--- config.mk ---
export PLATFORM = ihp-sg13g2
export DESIGN_NAME = ifu_fetch_stage
export DESIGN_NICKNAME = d
export VERILOG_FILES = /design/src/rtl/ifu_pkg.sv /design/src/rtl/ifu_fetch_fifo.sv /design/src/rtl/ifu_fetch_stage.sv
export SDC_FILE = /design/constraint.sdc
export NUM_CORES = 1
export LEC_CHECK = 0
export BUFFER_PORTS_ARGS = -buffer_cell sg13g2_buf_4
export CAP_MARGIN = 10
export CORE_MARGIN = 35
export CORE_UTILIZATION = 40
export DETAILED_ROUTE_END_ITERATION = 7
export PLACE_DENSITY = 0.6
export SYNTH_ARGS = -nofsm -noshare
export SYNTH_HDL_FRONTEND = slang
export SYNTH_SLANG_ARGS = --single-unit
--- constraint.sdc ---
create_clock -name clock -period 2.5 [get_ports clock]
set_input_delay 0.5 -clock clock [delete_from_list [all_inputs] [get_ports clock]]
set_output_delay 0.5 -clock clock [all_outputs]
set_load 0.05 [all_outputs]
--- src/rtl/ifu_pkg.sv ---
// Shared types for the instruction fetch stage: FSM state encoding,
// the {pc, inst} entry buffered toward decode, and address helpers.
package ifu_pkg;

  typedef enum logic [1:0] {
    IDLE = 2'd0,
    REQ  = 2'd1,
    KILL = 2'd2
  } ifu_state_e;

  typedef struct packed {
    logic [31:0] pc;
    logic [31:0] inst;
  } fetch_entry_t;

  localparam logic [31:0] IFU_DEFAULT_RESET_VECTOR = 32'h8000_0000;
  localparam logic [31:0] IFU_WORD_STEP            = 32'd4;

  // Redirect targets may carry low bits; fetch addresses are always word aligned.
  function automatic logic [31:0] word_align(input logic [31:0] addr);
    return addr & 32'hFFFF_FFFC;
  endfunction

endpackage

--- src/rtl/ifu_fetch_fifo.sv ---
// Small circular buffer of fetched {pc, inst} entries toward decode.
// Head is visible combinationally; flush empties it and beats push/pop.
module ifu_fetch_fifo
  import ifu_pkg::*;
#(
  parameter int DEPTH = 4
) (
  input  logic                     clock,
  input  logic                     reset,
  input  logic                     flush,
  input  logic                     push,
  input  fetch_entry_t             entry,
  input  logic                     pop,
  output fetch_entry_t             head,
  output logic                     full,
  output logic                     empty,
  output logic [$clog2(DEPTH):0]   count
);

  localparam int AW = $clog2(DEPTH);
  localparam logic [AW-1:0] PTR_ONE  = AW'(1);
  localparam logic [AW:0]   CNT_ONE  = (AW+1)'(1);
  localparam logic [AW:0]   CNT_FULL = (AW+1)'(DEPTH);

  fetch_entry_t  mem [DEPTH];
  logic [AW-1:0] rd_ptr;
  logic [AW-1:0] wr_ptr;
  logic          do_push;
  logic          do_pop;

  assign full    = (count == CNT_FULL);
  assign empty   = (count == '0);
  assign head    = mem[rd_ptr];
  assign do_pop  = pop && !empty;
  assign do_push = push && (!full || do_pop);

  // Pointer and occupancy bookkeeping; a flush discards everything.
  always_ff @(posedge clock or posedge reset) begin
    if (reset) begin
      rd_ptr <= '0;
      wr_ptr <= '0;
      count  <= '0;
    end else if (flush) begin
      rd_ptr <= '0;
      wr_ptr <= '0;
      count  <= '0;
    end else begin
      if (do_push) wr_ptr <= wr_ptr + PTR_ONE;
      if (do_pop)  rd_ptr <= rd_ptr + PTR_ONE;
      case ({do_push, do_pop})
        2'b10:   count <= count + CNT_ONE;
        2'b01:   count <= count - CNT_ONE;
        default: count <= count;
      endcase
    end
  end

  // Entry storage needs no reset; occupancy alone says what is valid.
  always_ff @(posedge clock) begin
    if (do_push && !flush) mem[wr_ptr] <= entry;
  end

endmodule

--- src/rtl/ifu_fetch_stage.sv ---
// Instruction fetch stage: owns the PC, issues one word fetch at a time on
// the ibus, and buffers {pc, inst} toward decode. Redirects flush the buffer
// and drop any in-flight response (KILL holds the old request until answered).
// Optional build macro IFU_PERF_CNT_EN adds saturating fetch/stall counters.
module ifu_fetch_stage
  import ifu_pkg::*;
#(
  parameter logic [31:0] RESET_VECTOR = IFU_DEFAULT_RESET_VECTOR,
  parameter int          FIFO_DEPTH   = 4
) (
  input  logic        clock,
  input  logic        reset,
  output logic        io_bus_req_valid,
  output logic [31:0] io_bus_req_bits,
  input  logic        io_bus_resp_valid,
  output logic        io_bus_resp_ready,
  input  logic [31:0] io_bus_resp_bits,
  output logic        io_out_valid,
  input  logic        io_out_ready,
  output logic [31:0] io_out_bits_pc,
  output logic [31:0] io_out_bits_inst,
  input  logic        io_redirect_valid,
  input  logic [31:0] io_redirect_bits
`ifdef IFU_PERF_CNT_EN
  ,
  output logic [31:0] io_perf_fetched,
  output logic [31:0] io_perf_stall
`endif
);

  localparam int CW = $clog2(FIFO_DEPTH) + 1;
  localparam logic [CW-1:0] CNT_ONE  = CW'(1);
  localparam logic [CW-1:0] CNT_FULL = CW'(FIFO_DEPTH);

  ifu_state_e   state;
  logic [31:0]  pc;
  logic [31:0]  kill_addr;
  logic [31:0]  redirect_target;
  logic         resp_hs;
  logic         fifo_push;
  logic         fifo_pop;
  logic         fifo_full;
  logic         fifo_empty;
  logic [CW-1:0] fifo_count;
  logic [CW-1:0] count_after_push;
  fetch_entry_t push_entry;
  fetch_entry_t head_entry;

  assign redirect_target   = word_align(io_redirect_bits);
  assign io_bus_req_valid  = (state == REQ) || (state == KILL);
  assign io_bus_resp_ready = (state != IDLE);
  assign io_bus_req_bits   = (state == KILL) ? kill_addr : pc;
  assign resp_hs           = io_bus_resp_valid && io_bus_resp_ready;
  assign fifo_push         = (state == REQ) && resp_hs && !io_redirect_valid;
  assign fifo_pop          = io_out_valid && io_out_ready;
  assign count_after_push  = fifo_pop ? fifo_count : fifo_count + CNT_ONE;
  assign push_entry        = '{pc: pc, inst: io_bus_resp_bits};
  assign io_out_valid      = !fifo_empty;
  assign io_out_bits_pc    = head_entry.pc;
  assign io_out_bits_inst  = head_entry.inst;

  ifu_fetch_fifo #(
    .DEPTH (FIFO_DEPTH)
  ) u_fifo (
    .clock (clock),
    .reset (reset),
    .flush (io_redirect_valid),
    .push  (fifo_push),
    .entry (push_entry),
    .pop   (fifo_pop),
    .head  (head_entry),
    .full  (fifo_full),
    .empty (fifo_empty),
    .count (fifo_count)
  );

  // Fetch FSM: request only with buffer space, redirect kills the in-flight fetch.
  always_ff @(posedge clock or posedge reset) begin
    if (reset) begin
      state     <= IDLE;
      pc        <= RESET_VECTOR;
      kill_addr <= '0;
    end else begin
      case (state)
        IDLE: begin
          if (io_redirect_valid) begin
            pc <= redirect_target;
          end else if (!fifo_full) begin
            state <= REQ;
          end
        end
        REQ: begin
          if (io_redirect_valid) begin
            pc <= redirect_target;
            if (resp_hs) begin
              state <= IDLE;
            end else begin
              kill_addr <= pc;
              state     <= KILL;
            end
          end else if (resp_hs) begin
            pc <= pc + IFU_WORD_STEP;
            if (count_after_push >= CNT_FULL) state <= IDLE;
          end
        end
        KILL: begin
          if (io_redirect_valid) pc <= redirect_target;
          if (resp_hs) state <= IDLE;
        end
        default: state <= IDLE;
      endcase
    end
  end

`ifdef IFU_PERF_CNT_EN
  // Saturating counters: accepted fetches pushed, and cycles waiting on the bus.
  always_ff @(posedge clock or posedge reset) begin
    if (reset) begin
      io_perf_fetched <= '0;
      io_perf_stall   <= '0;
    end else begin
      if (fifo_push && (io_perf_fetched != 32'hFFFF_FFFF))
        io_perf_fetched <= io_perf_fetched + 32'd1;
      if (io_bus_req_valid && !io_bus_resp_valid && (io_perf_stall != 32'hFFFF_FFFF))
        io_perf_stall <= io_perf_stall + 32'd1;
    end
  end
`endif

endmodule

## After elaboration in Yosys (flattened, before gate mapping)

Memories as Yosys holds them, arrays and structs flattened.
Index checks and enable logic that the tools add are counted.

| operators by class | value |
|---|---|
| bitwise logic cells | 1 |
| reduce and logical (&&, ||, !) cells | 23 |
| magnitude comparators | 1 |
| muxes and demuxes | 22 |
| add/sub/neg operators | 5 |
| equal/unequal tests | 11 |

Operator list:

| cell | number |
|---|---|
| 2-to-1 mux 32 bit | 4 |
| case mux 32 bit (2 select lines) | 1 |
| adder 32 x 3 -> 32 bit, second input constant | 1 |
| 2-to-1 mux 2 bit | 11 |
| nonzero test 2 bit | 4 |
| logical AND 1 bit | 7 |
| 2-to-1 mux 3 bit | 2 |
| inequality test 2 bit, second input constant | 3 |
| case mux 2 bit (3 select lines) | 1 |
| case mux 3 bit (2 select lines) | 1 |
| AND reduction 3 bit | 2 |
| AND reduction 5 bit | 1 |
| adder 2 x 1 -> 2 bit, second input constant | 2 |
| equality test 2 x 1 -> 1 bit, second input constant | 2 |
| equality test 2 bit, second input constant | 2 |
| adder 3 x 1 -> 3 bit, second input constant | 1 |
| equality test 3 bit, second input constant | 1 |
| greater-or-equal comparator 3 bit, second input constant | 1 |
| zero test 1 bit | 3 |
| zero test 3 bit | 1 |
| inequality test 3 x 2 -> 1 bit, second input constant | 1 |
| inequality test 3 bit, second input constant | 1 |
| nonzero test 3 bit | 1 |
| subtractor 3 x 1 -> 3 bit, second input constant | 1 |
| 6 further kinds | 8 |

| word-level totals | value |
|---|---|
| input port bits | 69 |
| register bits | 73 |
| bits in writable memories | 256 |
| memories | 1 |
| word-level logic and storage cells | 70 |
| output and inout port bits | 99 |

Memory list:

| memory | depth | width | read ports | clocked after memory_dff | write ports | line | text |
|---|---|---|---|---|---|---|---|
| u_fifo.mem | 4 | 64 | 1 | 0 | 1 | ifu_fetch_fifo.sv:25 | `fetch_entry_t mem [DEPTH];` |

## Longest topological paths before layout

Gate-level depths: netlist (run 1).

| logic depth | value |
|---|---|
| word-level depth | 9 |
| depth in mapped cells | 10 |

## By module

From an unflattened synthesis (run 1), not the netlist that was laid out.

| second synthesis, totals | value |
|---|---|
| cells, all modules | 1067 |
| area, all modules | 28248.1 um2 |

By module, submodules not included:

| module | instances | cells an instance | seq. area each (um2) | area each (um2) |
|---|---|---|---|---|
| ifu_fetch_fifo | 1 | 681 | 12884.1 | 21794.5 |
| ifu_fetch_stage | 1 | 386 | 3037.3 | 6453.6 |

## Worst setup path after synthesis (run 1)

Ideal clock, no wire load.

| path | value |
|---|---|
| path type | flip-flop to output port |
| start | register u_fifo.rd_ptr[0] |
| end | output port io_out_bits_inst[10] |
| slack | 828 ps |
| data arrival time | 1172 ps |
| required time | 2000 ps |
| buffers on the path | 2 |
| cell stages (with the launch flop) | 4 |
| path through | dfrbpq_1 buf_1 buf_1 mux4_1 |

| between the ends | value |
|---|---|
| longest elaborated chain between the ends | 1 |

Ends and longest elaborated chain:

| item | line | text |
|---|---|---|
| from (decl) | ifu_fetch_fifo.sv:26 | `logic [AW-1:0] rd_ptr;` |
| from (signal assigned) | ifu_fetch_fifo.sv:49 | `if (do_pop) rd_ptr <= rd_ptr + PTR_ONE;` |
| memory (4 x 64 bit) | n/a |  |
| to (decl) | ifu_fetch_stage.sv:21 | `output logic [31:0] io_out_bits_inst,` |

Every way passes these cells.

## Worst setup path after layout (run 1)

| path | value |
|---|---|
| start | register u_fifo.rd_ptr[0] |
| end | output port io_out_bits_inst[1] |

The elaborated chain is that of the path after synthesis.

==> results of run 1 <==
==> cell usage after synthesis <==
cell	instances
a221oi_1	6
tielo	1
buf_1	52
nor4_1	8
nor2_2	3
mux2_1	264
buf_2	18
nand4_1	14
dfrbpq_1	317
a22oi_1	12
or2_1	8
nand3_1	16
nor4_2	1
and2_1	9
inv_1	21
or4_1	3
and4_1	7
a21oi_1	30
mux4_1	62
buf_8	24
nor3_1	7
a21o_1	7
mux2_2	4
nor2b_1	4
nand2_1	66
nor2_1	27
o21ai_1	71
nor3_2	3
nand2b_1	11
nand3b_1	5
xnor2_1	3
dlygate4sd2_1	1
buf_4	20
buf_16	2
tiehi	1
and3_1	4
xor2_1	2
==> sequential cells by signal, summed over array words and instances (netlist names) <==
| register | flops |
|---|---|
| state | 2 |
| kill_addr | 30 |
| u_fifo.wr_ptr | 2 |
| pc | 30 |
| u_fifo.rd_ptr | 2 |
| u_fifo.count | 3 |
| u_fifo.mem | 248 |
==> through the flow <==
step / hold slack (ps) / setup WS (ps)
3_5_place_dp: 275.5 / 525.4
4_1_cts: 282.9 / 281.9
6_report: 280.6 / 373.8
3_3_place_gp: 271.6 / 575.6
5_1_grt: 293.4 / 219.4
2_1_floorplan: 262.2 / 587.8
==> per-layer routing <==
metal / vias up / track usage
Metal1: 5070 / -
Metal5: - / 0
Metal2: 4347 / 0.1482
Metal3: 95 / 0.1088
Metal4: 0 / 0.0003014
==> cell type report <==
type,instances,area (um2)
sequential,317,15530
tie,252,1829
inverter,21,114.3
fill,3637,33960
clock buffer,50,2050
multi-input combinational,657,10300
timing repair buffer,307,3456
==> final timing paths <==
path	end	slack (ps)	from	cells past startpoint
setup / recovery	io_out_bits_inst[1]	370	u_fifo.rd_ptr[0]$_DFFE_PP0P_	5
hold / removal	u_fifo.mem[3][35]$_DFFE_PP_	280	u_fifo.mem[3][35]$_DFFE_PP_	2
setup reg to reg	pc[23]$_DFFE_PP0P_	770	pc[3]$_DFFE_PP0P_	6
hold reg to reg	u_fifo.mem[3][35]$_DFFE_PP_	280	u_fifo.mem[3][35]$_DFFE_PP_	2
max in group asynchronous	pc[3]$_DFFE_PP0P_	1410	reset	4
min in group asynchronous	pc[13]$_DFFE_PP0P_	550	reset	2
==> cells by family (layout without fill, tap and decap cells) <==
family | after synthesis | after routing
simple gates | 196 | 196
compound gates | 126 | 126
mux | 330 | 330
buf+inv | 138 | 378
other cells | 2 | 252
xor+xnor | 5 | 5
flops | 317 | 317
==> cells in the final DEF (no fill, tap or decap) <==
master / synthesis / final
dfrbpq_1: 317 / 317
mux2_1: 264 / 264
tiehi: 1 / 248
buf_4: 20 / 163
buf_1: 52 / 127
o21ai_1: 71 / 71
nand2_1: 66 / 66
mux4_1: 62 / 62
buf_16: 2 / 40
a21oi_1: 30 / 30
nor2_1: 27 / 27
inv_1: 21 / 21
nand3_1: 16 / 16
buf_2: 18 / 16
nand4_1: 14 / 14
a22oi_1: 12 / 12
nand2b_1: 11 / 11
buf_8: 24 / 11
and2_1: 9 / 9
nor4_1: 8 / 8
or2_1: 8 / 8
and4_1: 7 / 7
nor3_1: 7 / 7
a21o_1: 7 / 7
a221oi_1: 6 / 6
nand3b_1: 5 / 5
and3_1: 4 / 4
nor2b_1: 4 / 4
mux2_2: 4 / 4
tielo: 1 / 4
nor2_2: 3 / 3
nor3_2: 3 / 3
xnor2_1: 3 / 3
or4_1: 3 / 3
xor2_1: 2 / 2
nor4_2: 1 / 1
==> critical path, cell delays in order (launching register included) <==
cell and delay [ps]:
dfrbpq_1 380, buf_8 190, buf_2 220, buf_1 170, mux4_1 250, buf_4 110
==> report_power, final <==
part / total, mW / switching [mW] / internal, mW
clock: 4.07 / 1.46 / 2.61
sequential: 8.48 / 0.358 / 8.12
combinational: 2.84 / 1.52 / 1.31
==> impl_results.md, run 1 <==
* Syn Inst Count at approximately 1,100
* Diodes inserted at 0
* Gr ovfl total at 0
* Worst min path class: reg2reg
* Drt first pass iters at 4
* Hold_buf cts at 0
* Num rows at 68
* Clock Tree Buf Depth at 3
* Critical-path maximum fanout at 8
* IO Port Bufs at 161
* DR vias/cell at slightly below 6
* Initial antenna violation count at 0
* Synth top area cells: dfrbpq_1 (57%), mux2_1 (17%), mux4_1 (8.6%)
* Initial Util at 0.4084
* Clock Latency Late Sink at between 300 and 400 ps
* Die area at 110,200 um2
* Area Growth Syn to Fin at 21.19%
* Slew headroom at 0.8277
* Worst-path clk slew at 30 ps
* Metal2 wire length at around 29 mm
* Routed len/inst at 34.05 um
* Register area share after synthesis at 0.5654
* Arr. time, crit path at between 1500 and 2000 ps
* Max Freq at 0.4703 GHz
* XOR/XNOR Fraction of Synth Area at 0.002643
* Crit end category: output port
* Post-Syn Area at about 27,000 um2
* Final setup fails at 0
* # IOs at 168
* Area leader, netlist: dfrbpq_1
* Gr usage total at 0.06343
* Share of layout cells above drive strength 1 at 0.1502
* Synth Register Bits at approximately 320
* CTS tree: built
* Final setup TNS at 0 ps
* Tmin final at about 2100 ps
* Compound-Gate Fraction of Synth Area at 0.04451
* Placed Area at 31,230 um2
* Die H at roughly 330 um
* Pin count of the biggest net entering global routing at 9
* Crit Path Class: reg2out
* MaxCap Viol Count at 0
* NumNets Final at ~1,700
* Pins Over Slew Limit at 0
* Max-fanout violation count at 0
* Post-DRT Antenna Nets at 0
* Overall Power at 15.38 mW
* CTS Buf Count at between 40 and 50
* Required @ worst endpoint at 2000 ps
* Post-route cell area at around 33,000 um2
* Syn avg cell area at roughly 25 um2
* Non-Filler Instances at roughly 1,600
* Synth Warn # at 1
* Largest family of logic cells by synthesized area: multiplexers
* Sink Count at 317
* Core area at a little under 70,000 um2
* Hold Fails Final Rpt at 0
* Highest Signal Layer: Metal4
* Slew @ Worst Pin at around 430 ps
* Simple-gate share of the synthesized area at 0.06468
* Finished Core Util at 0.4950
* HPWL Detailed at between 40 and 50 mm
* Vias at 9,512
* H-Tree Depth at 3
* Die width at 332.0 um
* RePlAce Congestion at approximately 0.52
* Clock skew at slightly below 9 ps
* Final period util at 0.8505
* Remaining DRCs at 0
* Vias in the first global route at 10,650
* Number of instances in the placed design at ~1,600
* RSZ-0062 raised after global routing: false
* Mux share of post-synthesis cell area at 0.2633
* P_leak at approximately 2400 nW
* Post-synth top area share at 0.5654
* Power Density at roughly 460 nW/um2
* Metal4 wire length at between 500 and 600 um
* Post-cts sizing count at 0
* Netlist cell types at 37
* Status: completed
* Post-Route WL at between 50 and 60 mm
* Global-route wire length before repair at a little over 80 mm
* Post-CTS Setup Inserts at 0
* Root buffer cell: buf_8
* Starting DRT DRC Count at ~340
* Metal3 Wirelength at between 20 and 30 mm
* N_taps at 0
* Max VDD drop at 14,160 uV
* Worst setup SP type: flop
Note: power is estimated with default switching activity, not from simulation.
==> run 2: changes to the inputs <==
--- a/config.mk
+++ b/config.mk
@@ -10,6 +10,7 @@
 export CORE_MARGIN = 35
 export CORE_UTILIZATION = 40
 export DETAILED_ROUTE_END_ITERATION = 7
+export MAX_ROUTING_LAYER = Metal4
 export PLACE_DENSITY = 0.6
 export SYNTH_ARGS = -nofsm -noshare
 export SYNTH_HDL_FRONTEND = slang
==> run 2 against run 1 <==
  * Clock-buffer cell count unchanged
  * Critical endpoint unchanged
  * Non-clock buffer count did not move
  * Clock power hardly changed
  * Critical path type unchanged
  * Sequential power is essentially flat
  * Highest routed layer unchanged
  * Maximum frequency is essentially flat
==> impl_results.md, run 2 (synthesized netlist as in run 1, its figures left out) <==
* NumNets Final at between 1,500 and 2,000
* RSZ-0062 raised after global routing: false
* Core area at about 67,000 um2
* Post-Route WL at around 55 mm
* Critical-path maximum fanout at 8
* CTS tree: built
* RePlAce Congestion at 0.6428
* Clock Tree Buf Depth at 3
* Post-CTS Setup Inserts at 0
* Starting DRT DRC Count at 374
* Final worst setup slack at between 300 and 400 ps
* Diodes inserted at 0
* Clock Latency Late Sink at slightly above 300 ps
* Share of layout cells above drive strength 1 at 0.1502
* Drt first pass iters at 4
* # IOs at between 150 and 200
* Tmin final at ~2100 ps
* Initial Util at 0.4084
* Final period util at 0.8503
* Gr ovfl total at 0
* Power Density at 461.9 nW/um2
* Root buffer cell: buf_8
* Post-cts sizing count at 0
* Required @ worst endpoint at 2000 ps
* Status: completed
* Clock skew at 8.686 ps
* Area Growth Syn to Fin at 21.19%
* Register-to-Register Path Depth at 6
* Final setup TNS at 0 ps
* Hold_buf cts at 0
* Global-route wire length before repair at 81.59 mm
* CTS Buf Count at 49
* R2R Path End: pc[23]$_DFFE_PP0P_
* Die H at roughly 330 um
* Hold Fails Final Rpt at 0
* Biggest regs: u_fifo.mem x248, kill_addr x30, pc x30
* Hold Path End: u_fifo.mem[3][35]$_DFFE_PP_
* Fillers at approximately 3,600
* Crit Path Class: reg2out
* Vias in the first global route at between 10,000 and 15,000
* Max Freq at 0.4704 GHz
* Pins Over Slew Limit at 0
* Max-fanout violation count at 0
* Remaining DRCs at 0
* Num rows at between 60 and 70
* Non-Filler Instances at roughly 1,600
* Routed len/inst at around 34 um
* Vias at around 9,500
* N_taps at 0
* IO Port Bufs at roughly 160
* Slew headroom at 0.8256
* Arr. time, crit path at around 1600 ps
* Final setup fails at 0
* Reg2reg setup slack at around 760 ps
* Die area at around 110,000 um2
* Commonest non-fill, non-tap cell in the layout: dfrbpq_1
* Number of instances in the placed design at 1,554
* Post-DRT Antenna Nets at 0
* Die width at roughly 330 um
* H-Tree Depth at 3
* Worst Hold Path Cells at 2
* Crit end category: output port
* Pin count of the biggest net entering global routing at 9
* MaxCap Viol Count at 0
* P_leak at 2359 nW
* Max reg flops at about 250
* Commonest non-fill, non-tap cells in the layout: dfrbpq_1 (317), mux2_1 (264), tiehi (248)
* Worst min path class: reg2reg
* HPWL Detailed at ~43 mm
* Setup slack at placement at between 500 and 600 ps
* Worst flop-to-flop path startpoint: pc[3]$_DFFE_PP0P_
* Worst setup SP type: flop
* Critical Path Start: u_fifo.rd_ptr[0]$_DFFE_PP0P_
* Initial antenna violation count at 0
* Max VDD drop at about 14,000 uV
* Slew @ Worst Pin at ~440 ps
* Most flops, register: u_fifo.mem
* Gr usage total at 0.08764
* Sink Count at 317
* Worst-path clk slew at roughly 30 ps
* Hold path startpoint: u_fifo.mem[3][35]$_DFFE_PP_
* DR vias/cell at about 5.9
-- run 2: cell counts in the layout (fill, tap and decap cells not counted) --
Identical to the previous run, type by type.
-- run 2: worst max path at each step --
stage / endpoint / slack [ps]
finish: io_out_bits_inst[1] / 370
global route: io_out_bits_inst[1] / 220
CTS: io_out_bits_inst[12] / 280
detailed placement: u_fifo.mem[0][22]$_DFFE_PP_ / 530
global placement: u_fifo.mem[0][25]$_DFFE_PP_ / 580
floorplan: kill_addr[10]$_DFFE_PP0P_ / 590
-- run 2: cell type report --
cell class                      instances  area, um2  area share
Clock buffer                           50       2050     0.06160
Inverter                               21      114.3    0.003434
Multi-Input combinational cell        657      10300      0.3096
Sequential cell                       317      15530      0.4666
Tie cell                              252       1829     0.05495
Timing Repair Buffer                  307       3456      0.1038
-- run 2: metrics by stage --
| step | cell area, um2 | utilization | total power [mW] | hold slack [ps] |
|---|---|---|---|---|
| final | 33280 | 0.4950 | 15.38 | 281.2 |
| after global routing | 33280 | 0.4950 | 15.92 | 293.4 |
| after CTS | 33280 | 0.4950 | 15.53 | 282.9 |
| after detailed placement | 31230 | 0.4645 | 11.43 | 275.5 |
| after global placement | 31230 | 0.4645 | 11.39 | 271.6 |
| after floorplan | 29280 | - | 10.44 | 262.2 |
-- run 2: power by group --
group          internal [mW]  switching (mW)
clock                   2.61            1.45
sequential              8.12           0.357
combinational           1.31            1.52
-- run 2: metal layers --
metal   GRT usage  wire length, um  up-vias
Metal2     0.1490            28350     4342
Metal5          -                0        -
Metal1          -                -     5065
Metal3     0.1085            25370       91
Metal4  0.0003014              824        0
-- run 2: critical path, stage by stage (launching register included) --
cell and delay (ps):
dfrbpq_1 380, buf_8 190, buf_2 210, buf_1 170, mux4_1 250, buf_4 110
==> run 3: changes to the inputs <==
==> constraint.sdc (replaced) <==
create_clock -name clock -period 2.3 [get_ports clock]
set_input_delay 0.46 -clock clock [delete_from_list [all_inputs] [get_ports clock]]
set_output_delay 0.46 -clock clock [all_outputs]
set_load 0.05 [all_outputs]
==> run 3 against run 2 <==
  * First-iteration DRC count decreased by 4.0%
  * Sequential share of layout area decreased by 0.16 points
  * Global-route usage is essentially flat
  * Sequential cell count did not move
  * Sequential power is 8.5% higher
  * Total power increased by 8.8%
  * Highest routed layer unchanged
==> impl_results.md, run 3 (synthesized netlist as in run 1, its figures left out) <==
* Non-Filler Instances at ~1,600
* Share of layout cells above drive strength 1 at 0.1608
* Crit Path Class: reg2out
* # IOs at around 170
* Final setup fails at 0
* H-Tree Depth at 3
* Tmin final at approximately 2100 ps
* Max-fanout violation count at 0
* HPWL Detailed at about 43 mm
* Initial Util at 0.4084
* NumNets Final at between 1,500 and 2,000
* CTS Buf Count at 49
* RePlAce Congestion at 0.6484
* Gr usage total at 0.08802
* Biggest regs: u_fifo.mem x248, kill_addr x30, pc x30
* Cells along the critical path: buf_1 -> nand2b_1 -> buf_1 -> mux2_1 -> buf_4
* Root buffer cell: buf_8
* Die area at ~110,000 um2
* Max reg flops at between 200 and 250
* Remaining DRCs at 0
* Number of instances in the placed design at 1,561
* Worst-path clk slew at about 30 ps
* Post-DRT Antenna Nets at 0
* Worst setup SP type: flop
* Crit end category: output port
* Clock Latency Late Sink at roughly 310 ps
* Gr ovfl total at 0
* Clock Tree Buf Depth at 3
* Max stage delay on crit path at between 300 and 400 ps
* DR vias/cell at between 5 and 6
* P_leak at 2353 nW
* Initial antenna violation count at 0
* Status: completed
* Pins Over Slew Limit at 0
* Slowest cell on crit path: nand2b_1
* Power Density at between 500 and 600 nW/um2
* Required @ worst endpoint at roughly 1800 ps
* Metal2 wire length at about 28 mm
* Metal4 wire length at roughly 530 um
* Crit-path most repeated cell: buf_1
* Vias in the first global route at 10,740
* Sink Count at 317
* Die width at 332.0 um
* N_taps at 0
* Pin count of the biggest net entering global routing at 9
* Final period util at 0.9036
* MaxCap Viol Count at 0
* Metal3 Wirelength at between 20 and 30 mm
* Max VDD drop at around 7100 uV
* Global-route wire length before repair at between 80 and 90 mm
* Starting DRT DRC Count at between 300 and 400
* Clock skew at 11.52 ps
* Post-Route WL at between 50 and 60 mm
* IO Port Bufs at 161
* Most flops, register: u_fifo.mem
* Max Freq at 0.4812 GHz
* Worst min path class: reg2reg
* Post-cts sizing count at 0
* Arr. time, crit path at approximately 1600 ps
* Area Growth Syn to Fin at 21.61%
* Vias at ~9,600
* Hold Fails Final Rpt at 0
* Num rows at 68
* Commonest non-fill, non-tap cells in the layout: dfrbpq_1 (317), mux2_1 (264), tiehi (248)
* Die H at roughly 330 um
* Slew headroom at 0.8326
* Critical-path maximum fanout at 8
* RSZ-0062 raised after global routing: false
* Commonest non-fill, non-tap cell in the layout: dfrbpq_1
* Slew @ Worst Pin at 419.8 ps
* Routed len/inst at roughly 34 um
* Post-CTS Setup Inserts at 0
* Drt first pass iters at 4
* Hold_buf cts at 0
* Diodes inserted at 0
* Core area at 67,240 um2
* Final setup TNS at 0 ps
* CTS tree: built
## run 3: cell count changes in the layout (fill, tap and decap cells not counted), sizes merged
cell  change
buf       +7
## run 3: area by class of cell
class / count / area (um2)
flip-flops and latches: 317 / 15530
multi-input cells: 657 / 10300
repair buffers: 314 / 3573
clock buffers: 50 / 2050
tie cells: 252 / 1829
fillers: 3637 / 33840
inverters: 21 / 114.3
## run 3: worst paths after layout
check	end	slack (ps)	startpoint	cells past startpoint
worst max-delay path	io_bus_req_bits[4]	220	state[0]$_DFFE_PP0P_	5
worst min-delay path	u_fifo.mem[3][55]$_DFFE_PP_	280	u_fifo.mem[3][55]$_DFFE_PP_	2
worst max register to register	u_fifo.mem[2][24]$_DFFE_PP_	600	u_fifo.count[0]$_DFFE_PP0P_	6
worst min register to register	u_fifo.mem[3][55]$_DFFE_PP_	280	u_fifo.mem[3][55]$_DFFE_PP_	2
max in group asynchronous	kill_addr[2]$_DFFE_PP0P_	1270	reset	4
min in group asynchronous	kill_addr[16]$_DFFE_PP0P_	710	reset	3
## run 3: metrics by stage
step / utilization / setup slack, ps / hold slack (ps) / total power [mW] / cell area, um2
floorplan: - / 427.8 / 262.2 / 11.35 / 29280
global placement: 0.4662 / 472.4 / 270.7 / 12.40 / 31350
detailed placement: 0.4662 / 440.2 / 277.3 / 12.44 / 31350
CTS: 0.4967 / 166.7 / 284.3 / 16.87 / 33400
global route: 0.4967 / 67.64 / 277.1 / 17.31 / 33400
finish: 0.4967 / 221.7 / 280.7 / 16.72 / 33400
## run 3: per-layer routing
metal	GRT usage	vias to the layer above	part of all wire
Metal1	-	5088	-
Metal2	0.1434	4419	0.50
Metal3	0.1141	86	0.49
Metal4	0.00003768	0	0.0097
Metal5	-	-	0
## run 3: where the power goes
part	switching [mW]	internal [mW]
registers	0.376	8.83
logic	1.68	1.43
clock network	1.57	2.84
## run 3: critical path: cells and delay by family, from the launching register on
| kind | cells | cell delay [ps] |
|---|---|---|
| flip-flops | 1 | 190 |
| AND/OR/NAND/NOR | 1 | 390 |
| multiplexers | 1 | 190 |
| buffers and inverters | 3 | 530 |
